<file path="src/rtl/risc_pkg.sv">
// Shared types and constants for the RISC-V front end.
// Contents: IFU FSM state type, buffered fetch entry payload, NOP encoding,
// base opcode constants and a word-alignment helper.
package risc_pkg;

  localparam int unsigned XLEN = 32;

  localparam logic [31:0] NOP_INSTR = 32'h0000_0013;

  localparam logic [6:0] OP_LOAD   = 7'b000_0011;
  localparam logic [6:0] OP_STORE  = 7'b010_0011;
  localparam logic [6:0] OP_R      = 7'b011_0011;
  localparam logic [6:0] OP_I      = 7'b001_0011;
  localparam logic [6:0] OP_BRANCH = 7'b110_0011;
  localparam logic [6:0] OP_JAL    = 7'b110_1111;

  typedef enum logic [1:0] {
    S_BOOT  = 2'd0,
    S_RUN   = 2'd1,
    S_DRAIN = 2'd2
  } ifu_state_t;

  // One buffered fetch: address of the word and the word itself
  typedef struct packed {
    logic [XLEN-1:0] pc;
    logic [XLEN-1:0] instr;
  } fetch_entry_t;

  // Force a byte address onto a 32-bit word boundary
  function automatic logic [XLEN-1:0] word_align(input logic [XLEN-1:0] addr);
    return {addr[XLEN-1:2], 2'b00};
  endfunction

endpackage

</file>
<file path="src/rtl/ifu_fifo.sv">
// Instruction buffer: synchronous FIFO of {pc, instr} entries.
// Ports:
//   clk, rst_n          clock, asynchronous active-low reset
//   i_push / i_data     write an entry (ignored when full)
//   i_pop               remove the head entry (ignored when empty)
//   i_clear             drop every entry; wins over push and pop
//   o_head              current head entry (undefined when empty)
//   o_count             number of stored entries
//   o_empty / o_full    occupancy flags
module ifu_fifo
  import risc_pkg::*;
#(
  parameter int unsigned DEPTH = 2
) (
  input  logic                           clk,
  input  logic                           rst_n,
  input  logic                           i_push,
  input  fetch_entry_t                   i_data,
  input  logic                           i_pop,
  input  logic                           i_clear,
  output fetch_entry_t                   o_head,
  output logic [$clog2(DEPTH+1)-1:0]     o_count,
  output logic                           o_empty,
  output logic                           o_full
);

  localparam int unsigned PW = (DEPTH > 1) ? $clog2(DEPTH) : 1;
  localparam int unsigned CW = $clog2(DEPTH + 1);

  fetch_entry_t  r_mem [DEPTH];
  logic [PW-1:0] r_wr_ptr;
  logic [PW-1:0] r_rd_ptr;
  logic [CW-1:0] r_count;
  logic          w_do_push;
  logic          w_do_pop;

  assign o_empty   = (r_count == '0);
  assign o_full    = (r_count == CW'(DEPTH));
  assign o_count   = r_count;
  assign o_head    = r_mem[r_rd_ptr];
  assign w_do_push = i_push && !o_full;
  assign w_do_pop  = i_pop && !o_empty;

  // Pointer and occupancy bookkeeping; DEPTH is a power of two so pointers wrap naturally
  always_ff @(posedge clk or negedge rst_n) begin
    if (!rst_n) begin
      r_wr_ptr <= '0;
      r_rd_ptr <= '0;
      r_count  <= '0;
    end else if (i_clear) begin
      r_wr_ptr <= '0;
      r_rd_ptr <= '0;
      r_count  <= '0;
    end else begin
      if (w_do_push) r_wr_ptr <= r_wr_ptr + PW'(1);
      if (w_do_pop)  r_rd_ptr <= r_rd_ptr + PW'(1);
      case ({w_do_push, w_do_pop})
        2'b10:   r_count <= r_count + CW'(1);
        2'b01:   r_count <= r_count - CW'(1);
        default: r_count <= r_count;
      endcase
    end
  end

  // Storage needs no reset: entries are only read while counted valid
  always_ff @(posedge clk) begin
    if (w_do_push) r_mem[r_wr_ptr] <= i_data;
  end

endmodule

</file>
<file path="src/rtl/instr_fetch_unit.sv">
// Instruction fetch unit: holds the PC, issues word fetches to instruction
// memory, buffers returned words and presents them decoded into fields.
// Redirects flush the buffer and discard responses of wrong-path fetches.
// Optional feature macro: IFU_PERF_CNT_EN builds the fetch/flush counters;
// without it perf_fetch_cnt and perf_flush_cnt are tied to zero.
// Ports:
//   clk, rst_n                        clock, asynchronous active-low reset
//   imem_req_valid/ready/addr         fetch request handshake
//   imem_rsp_valid/data               in-order fetch responses, no backpressure
//   redirect_valid/redirect_pc        taken branch/jump target
//   instr_valid/ready, instr, instr_pc buffered instruction to decode
//   opcode..funct7                    instruction fields of instr
//   perf_fetch_cnt, perf_flush_cnt    delivered instructions / redirects
module instr_fetch_unit
  import risc_pkg::*;
#(
  parameter logic [31:0] RESET_PC        = 32'h0000_0000,
  parameter int unsigned FIFO_DEPTH      = 2,
  parameter int unsigned MAX_OUTSTANDING = 2
) (
  input  logic        clk,
  input  logic        rst_n,
  output logic        imem_req_valid,
  input  logic        imem_req_ready,
  output logic [31:0] imem_req_addr,
  input  logic        imem_rsp_valid,
  input  logic [31:0] imem_rsp_data,
  input  logic        redirect_valid,
  input  logic [31:0] redirect_pc,
  output logic        instr_valid,
  input  logic        instr_ready,
  output logic [31:0] instr,
  output logic [31:0] instr_pc,
  output logic [6:0]  opcode,
  output logic [2:0]  funct3,
  output logic [6:0]  funct7,
  output logic [4:0]  rd,
  output logic [4:0]  rs1,
  output logic [4:0]  rs2,
  output logic [31:0] perf_fetch_cnt,
  output logic [31:0] perf_flush_cnt
);

  localparam int unsigned OW = $clog2(MAX_OUTSTANDING + 1);
  localparam int unsigned CW = $clog2(FIFO_DEPTH + 1);

  ifu_state_t    r_state;
  ifu_state_t    w_state_nxt;
  logic [31:0]   r_fetch_pc;
  logic [31:0]   r_rsp_pc;
  logic [31:0]   w_redirect_pc;
  logic [OW-1:0] r_outstanding;
  logic [OW-1:0] r_drop_cnt;
  logic [OW-1:0] w_drop_nxt;
  logic [OW-1:0] w_out_after_rsp;
  logic          w_rsp_accept;
  logic          w_rsp_drop;
  logic          w_push;
  logic          w_pop;
  logic          w_req_fire;
  logic          w_credit_ok;
  logic [CW-1:0] w_fifo_count;
  logic          w_fifo_empty;
  logic          w_fifo_full;
  fetch_entry_t  w_head;
  fetch_entry_t  w_push_data;

  assign w_redirect_pc = word_align(redirect_pc);

  // Responses with nothing in flight are stale (e.g. issued before a reset)
  assign w_rsp_accept    = imem_rsp_valid && (r_outstanding != '0);
  assign w_rsp_drop      = w_rsp_accept && (r_drop_cnt != '0);
  assign w_push          = w_rsp_accept && (r_drop_cnt == '0) && !redirect_valid;
  assign w_out_after_rsp = r_outstanding - OW'(w_rsp_accept);

  // Buffer credit counts in-flight fetches, including ones that will be dropped
  assign w_credit_ok = ((32'(w_fifo_count) + 32'(r_outstanding)) < FIFO_DEPTH) &&
                       (32'(r_outstanding) < MAX_OUTSTANDING);

  assign imem_req_valid = (r_state != S_BOOT) && w_credit_ok && !redirect_valid;
  assign imem_req_addr  = r_fetch_pc;
  assign w_req_fire     = imem_req_valid && imem_req_ready;

  // Kept responses are sequential from the last redirect target, so one PC tracks them
  assign w_push_data.pc    = r_rsp_pc;
  assign w_push_data.instr = imem_rsp_data;

  assign instr_valid = !w_fifo_empty;
  assign instr       = instr_valid ? w_head.instr : NOP_INSTR;
  assign instr_pc    = instr_valid ? w_head.pc : 32'h0000_0000;
  assign opcode      = instr[6:0];
  assign rd          = instr[11:7];
  assign funct3      = instr[14:12];
  assign rs1         = instr[19:15];
  assign rs2         = instr[24:20];
  assign funct7      = instr[31:25];
  assign w_pop       = instr_valid && instr_ready;

  // Drop counter: reload from in-flight fetches on redirect, else count discards down
  always_comb begin
    w_drop_nxt = r_drop_cnt;
    if (redirect_valid) begin
      w_drop_nxt = w_out_after_rsp;
    end else if (w_rsp_drop) begin
      w_drop_nxt = r_drop_cnt - OW'(1);
    end
  end

  // Next state: boot lasts one cycle, drain while wrong-path responses remain
  always_comb begin
    w_state_nxt = r_state;
    case (r_state)
      S_BOOT:          w_state_nxt = S_RUN;
      S_RUN, S_DRAIN:  w_state_nxt = (w_drop_nxt != '0) ? S_DRAIN : S_RUN;
      default:         w_state_nxt = S_BOOT;
    endcase
  end

  // State, PCs and in-flight accounting
  always_ff @(posedge clk or negedge rst_n) begin
    if (!rst_n) begin
      r_state       <= S_BOOT;
      r_fetch_pc    <= RESET_PC;
      r_rsp_pc      <= RESET_PC;
      r_outstanding <= '0;
      r_drop_cnt    <= '0;
    end else begin
      r_state       <= w_state_nxt;
      r_drop_cnt    <= w_drop_nxt;
      r_outstanding <= w_out_after_rsp + OW'(w_req_fire);
      if (redirect_valid) begin
        r_fetch_pc <= w_redirect_pc;
        r_rsp_pc   <= w_redirect_pc;
      end else begin
        if (w_req_fire) r_fetch_pc <= r_fetch_pc + 32'd4;
        if (w_push)     r_rsp_pc   <= r_rsp_pc + 32'd4;
      end
    end
  end

  ifu_fifo #(
    .DEPTH (FIFO_DEPTH)
  ) u_fifo (
    .clk     (clk),
    .rst_n   (rst_n),
    .i_push  (w_push),
    .i_data  (w_push_data),
    .i_pop   (w_pop),
    .i_clear (redirect_valid),
    .o_head  (w_head),
    .o_count (w_fifo_count),
    .o_empty (w_fifo_empty),
    .o_full  (w_fifo_full)
  );

`ifdef IFU_PERF_CNT_EN
  logic [31:0] r_perf_fetch;
  logic [31:0] r_perf_flush;

  // Free-running wrap-around event counters
  always_ff @(posedge clk or negedge rst_n) begin
    if (!rst_n) begin
      r_perf_fetch <= '0;
      r_perf_flush <= '0;
    end else begin
      if (w_pop)          r_perf_fetch <= r_perf_fetch + 32'd1;
      if (redirect_valid) r_perf_flush <= r_perf_flush + 32'd1;
    end
  end

  assign perf_fetch_cnt = r_perf_fetch;
  assign perf_flush_cnt = r_perf_flush;
`else
  assign perf_fetch_cnt = '0;
  assign perf_flush_cnt = '0;
`endif

  // A kept response must always find room in the buffer
  a_no_overflow: assert property (@(posedge clk) disable iff (!rst_n) !(w_push && w_fifo_full));

endmodule

</file>
<file path="config.mk">
export PLATFORM = asap7
export DESIGN_NAME = instr_fetch_unit
export DESIGN_NICKNAME = d
export VERILOG_FILES = /design/src/rtl/risc_pkg.sv /design/src/rtl/ifu_fifo.sv /design/src/rtl/instr_fetch_unit.sv
export SDC_FILE = /design/constraint.sdc
export NUM_CORES = 1
export LEC_CHECK = 0
export BUFFER_PORTS_ARGS = -buffer_cell BUFx3_ASAP7_75t_R
export CORE_ASPECT_RATIO = 1.5
export CORE_MARGIN = 1
export CORE_UTILIZATION = 28
export CORNER = TC
export DETAILED_ROUTE_END_ITERATION = 10
export HOLD_SLACK_MARGIN = 6.0
export PLACE_DENSITY = 0.58
export SLEW_MARGIN = 30
export SYNTH_ARGS = -nofsm -noshare
export SYNTH_HDL_FRONTEND = slang
export SYNTH_HIERARCHICAL = 1
export SYNTH_MINIMUM_KEEP_SIZE = 0
export SYNTH_SLANG_ARGS = --single-unit
</file>
<file path="constraint.sdc">
# times in ps, capacitances in fF
create_clock -name clk -period 800 [get_ports clk]
set_input_delay 40 -clock clk [delete_from_list [all_inputs] [get_ports clk]]
set_output_delay 40 -clock clk [all_outputs]
set_load 2 [all_outputs]
</file>
==> results of run 1 <==
==> tightest hold or removal path, delay by kind of cell <==
family                 cells  cell delay, ps
AO/OA/AOI/OAI              1              23
buffers and inverters      3              49
==> worst paths after layout <==
kind                                          startpoint                            end  slack, ps  cells after the start
max                          u_fifo/r_rd_ptr$_DFFE_PN0P_                      instr[28]        340                      5
min                                    imem_rsp_data[26]  u_fifo/r_mem[1][26]$_DFFE_PP_         11                      4
max reg2reg                   r_outstanding[0]$_DFF_PN0_  u_fifo/r_mem[0][41]$_DFFE_PP_        346                      8
min reg2reg                u_fifo/r_mem[1][57]$_DFFE_PP_  u_fifo/r_mem[1][57]$_DFFE_PP_         65                      2
max in group asynchronous                          rst_n        r_rsp_pc[6]$_DFFE_PN0P_        727                      4
min in group asynchronous                          rst_n  imem_req_addr[31]$_DFFE_PN0P_         18                      4
==> registers in the layout, indices dropped and copies added (netlist names) <==
signal	count
imem_req_addr	30
r_drop_cnt	2
r_outstanding	2
r_rsp_pc	30
r_state	2
u_fifo/o_count	2
u_fifo/r_mem	128
u_fifo/r_rd_ptr	1
u_fifo/r_wr_ptr	1
==> report_power, final <==
group          internal, mW  total, mW  switching, mW
Sequential            0.429      0.506         0.0766
Combinational         0.248      0.416          0.167
Clock                 0.176      0.306          0.130
==> cell type report <==
class,instances,area share (%)
Clock buffer,22,3.21
Clock inverter,10,0.785
Inverter,143,3.23
Multi-Input combinational cell,772,38.7
Sequential cell,198,32.4
Tap cell,216,3.20
Tie cell,140,3.11
Timing Repair Buffer,354,15.3
==> timing repair <==
action	4_1_cts	5_1_grt
setup buffers	0	0
hold buffers	118	28
hold endpoints to repair	150	50
==> placed cells by master (no fill, tap or decap), types with 31 or more instances in the layout <==
| cell | n |
|---|---|
| AND2x2 | 99 |
| AO21x1 | 60 |
| AO21x2 | 56 |
| BUFx2 | 146 |
| BUFx3 | 201 |
| DFFASRHQNx1 | 70 |
| DFFHQNx1 | 128 |
| INVx1 | 140 |
| NAND2x1 | 139 |
| NOR2x1 | 82 |
| OA21x2 | 139 |
| OR4x1 | 31 |
| TIEHIx1 | 70 |
| TIELOx1 | 70 |
==> routing by layer <==
| layer | vias to the layer above | wire (um) |
|---|---|---|
| M1 | 4633 | - |
| M2 | 6054 | 1420 |
| M3 | 572 | 1740 |
| M4 | 104 | 311 |
| M5 | 0 | 125 |
| M6 | 0 | 0 |
| M7 | - | 0 |
==> reports/qor.txt, run 1 <==
Run status: finished, final reports clean
Clock slew at reported path FFs: 14 ps
Hold WS: 10.8 ps
Setup crit start kind: register
Avg Inst Size Synth: 0.126 um^2
Largest net degree at the start of global routing: 113
DP HPWL: 2580 um
Vias per inst: 6.13
CP bufs+invs: 2
RSZ-0062 raised after global routing: false
Gr busiest metal: M2
Fin. Hold Viols: 0
Clk Latency, worst-skew pair: 86 ps
Skew final: 11.9 ps
Core Util, Final: 34.4%
Layout area overhead: 21.6%
Area of the die: 680 um^2
Leakage: 173 nW
Final Slew Violations: 0
WL/cell: 1.94 um
Total CTS buffers: 17
Layout cell share with drive strength beyond 1: 45.2%
Root buf cell: BUFx8
Power Total: 1.23 mW
Placed cells: 1,673
Min-Delay Path Class: in2reg
Worst Max-Slew Pin Slew: 176 ps
Post-route ant nets: 0
CTS tree: built
Number of DRC markers in iteration 0: 172
Layout Cells excl Fill: 1,855
GP Congestion: 0.530
Top delay family on crit path: flip-flops
Max VDD drop: 2.16 mV
Worst Setup Path Type: reg2out
DR pass1 iterations: 3
Worst slew margin: 44.9%
Worst setup margin: 340 ps
Gr usage total: 6.40%
Arr. time, crit path: 420 ps
Post-route setup TNS: 0 ps
Power Density: 6240 nW/um^2
Cell Rows: 108
CTS resizes: 0
Core area: 572 um^2
Die W: 21.6 um
CP endpoint kind: primary output
Detailed Route WL: 3600 um
Yosys warns: 33
Fillers: 2,674
Critical Path Fanout Max: 112
First-pass GRT wire length: 5570 um
Via count: 11,400
Initial Util: 28.3%
Post-Place Cell Area: 177 um^2
H-tree depth: 4
Clock Path Buffers: 2
Vias in the first global route: 10,800
CP Cell Sequence: BUFx10, NAND2x1, OA21x2, AND2x2, BUFx3
DR DRC count: 0
Diodes inserted: 0
IO Port Bufs: 195
Routing usage on M3: 13.0%
Die H: 31.5 um
Tcrit/Tclk final: 57.4%
CTS Sinks: 198
Crit path largest cell delay: 123 ps
Mapped Cells: 1,283
Final setup vio count: 0
Worst Path Required: 760 ps
M2 usage: 13.9%
Final instance area: 197 um^2
Fin crit period: 460 ps
Register area: 63.9 um^2
Final #Nets: 1,696
IO Count: 264
Cell Area, Synth: 162 um^2
Total of max-cap violations: 0
Max Clk Rate: 2180 MHz
Area of the multi-input gates: 76.3 um^2
GR M4 Demand/Resource: 2.28%
GR Overflow Total: 0
Slowest CP cell: DFFASRHQNx1
Place WS: 328 ps
Power figures use the tool's default switching activity.
==> run 2: changes to the inputs <==
==> constraint.sdc (replaced) <==
# times in ps, capacitances in fF
create_clock -name clk -period 470 [get_ports clk]
set_input_delay 23.5 -clock clk [delete_from_list [all_inputs] [get_ports clk]]
set_output_delay 23.5 -clock clk [all_outputs]
set_load 2 [all_outputs]
==> run 2 against run 1 <==
Compared with the run above: register-to-register slack got worse by 290 ps; core utilization rose by 0.75 points; die area did not move; flip-flop and latch count did not move; critical endpoint is now u_fifo/r_mem[1][5]$_DFFE_PP_.
==> reports/qor.txt, run 2 (synthesized netlist as in run 1, its figures left out) <==
Clk Latency, worst-skew pair: 81 ps
Max VDD drop: 3.97 mV
Die W: 21.6 um
WL/cell: 1.89 um
CTS Sinks: 198
Fin crit period: 415 ps
DR DRC count: 0
RSZ-0062 raised after global routing: false
Commonest non-fill, non-tap cell in the layout: BUFx2
Die H: 31.5 um
Setup crit start kind: register
Min-Delay Path Class: in2reg
Max Clk Rate: 2410 MHz
Tcrit/Tclk final: 88.2%
Worst slew margin: 44.3%
Vias in the first global route: 11,200
Final setup vio count: 0
Layout area overhead: 24.3%
IO Port Bufs: 195
Via count: 11,700
Crit path largest cell delay: 86 ps
Max reg flops: 128
Post-route setup TNS: 0 ps
Initial Util: 28.3%
CP endpoint kind: register
Setup bufs post-CTS: 0
Final Slew Violations: 0
Skew final: 6.36 ps
Clock slew at reported path FFs: 16 ps
Gr usage total: 6.40%
CP bufs+invs: 3
First-pass GRT wire length: 5630 um
Slowest CP cell: DFFASRHQNx1
CTS tree: built
Layout cell share with drive strength beyond 1: 47.3%
Area of the die: 680 um^2
H-tree depth: 4
Fin. Hold Viols: 0
Biggest register: u_fifo/r_mem
Root buf cell: BUFx8
DP HPWL: 2550 um
GR Overflow Total: 0
Core area: 572 um^2
Cell Rows: 108
Worst Setup Path Type: reg2reg
Vias per inst: 6.12
Arr. time, crit path: 482 ps
Total CTS buffers: 17
Worst Path Required: 537 ps
DR pass1 iterations: 4
Worst Max-Slew Pin Slew: 178 ps
Run status: finished, final reports clean
GP Congestion: 0.530
Detailed Route WL: 3620 um
Commonest non-fill, non-tap cells in the layout: 210 x BUFx2, 205 x BUFx3, 140 x INVx1
IO Count: 264
Top delay family on crit path: buffers and inverters
Final #Nets: 1,760
Largest net degree at the start of global routing: 97
Placed cells: 1,676
CP Cell Sequence: NAND2x1, NAND3x1, NOR2x1, INVx1, AO211x2, BUFx3, OA21x2, BUFx2
Diodes inserted: 0
Clock Path Buffers: 2
Layout Cells excl Fill: 1,919
Post-route ant nets: 0
Leakage: 176 nW
Critical Path Fanout Max: 39
Core Util, Final: 35.2%
Number of DRC markers in iteration 0: 199
Power Density: 10,500 nW/um^2
Total of max-cap violations: 0
[run 2: cell types whose count changed in the layout (fill, tap and decap cells not counted)]
| cell | delta |
|---|---|
| CKINVDCx6p67 | -1 |
| BUFx12 | -1 |
| BUFx12f | -1 |
| BUFx4f | +1 |
| BUFx3 | +4 |
| CKINVDCx8 | +2 |
| INVx8 | -1 |
| INVx3 | +3 |
| CKINVDCx5p33 | +2 |
| BUFx2 | +64 |
| INVx5 | -2 |
| INVx6 | -1 |
| BUFx10 | -5 |
[run 2: what timing repair did]
item,in CTS,in global routing
hold buffers,211,0
setup endpoints to repair,0,0
endpoints found under the hold margin,182,0
resized for setup,0,0
[run 2: final cells by class]
class / instances / area, um^2
Tie cell: 140 / 6.12
Clock buffer: 20 / 6.30
Clock inverter: 12 / 2.23
Timing Repair Buffer: 418 / 33.7
Inverter: 143 / 6.36
Sequential cell: 198 / 63.9
Fill cell: 2747 / 370
Multi-Input combinational cell: 772 / 76.3
Tap cell: 216 / 6.30
[run 2: stage by stage]
stage,setup WS [ps],hold slack [ps],instance area [um^2],power (mW)
3_5_place_dp,73.5,50.1,177,1.56
4_1_cts,56.0,6.60,201,2.13
2_1_floorplan,112,2.34,168,1.47
5_1_grt,31.5,7.22,201,2.19
3_3_place_gp,77.1,50.2,177,1.55
6_report,55.3,11.4,201,2.12
[run 2: layer usage]
layer	routed length, um	up-vias	global-route usage [%]	share of wire, %
M7	0	-	0	0
M6	0	0	0	0
M5	123	0	2.09	3.4
M4	327	101	2.20	9.0
M3	1730	592	12.8	48
M2	1440	6283	14.2	40
M1	-	4761	-	-
[run 2: final timing paths]
kind,startpoint,end,slack [ps],depth (start not counted)
min in group asynchronous,rst_n,r_rsp_pc[12]$_DFFE_PN0P_,14,5
worst max-delay path,r_outstanding[0]$_DFF_PN0_,u_fifo/r_mem[1][5]$_DFFE_PP_,55,8
worst min register to register,u_fifo/r_mem[1][36]$_DFFE_PP_,u_fifo/r_mem[1][36]$_DFFE_PP_,66,2
worst max register to register,r_outstanding[0]$_DFF_PN0_,u_fifo/r_mem[1][5]$_DFFE_PP_,55,8
max in group asynchronous,rst_n,imem_req_addr[2]$_DFFE_PN0P_,382,5
worst min-delay path,redirect_pc[25],imem_req_addr[25]$_DFFE_PN0P_,11,4
[run 2: tightest hold or removal path, stage by stage]
cell and delay, ps:
BUFx2 16, BUFx3 17, BUFx2 19, AO222x2 29
[run 2: report_power, final]
part,switching (mW),internal [mW]
sequential,0.131,0.731
combinational,0.291,0.437
clock,0.225,0.303
total,0.647,1.47
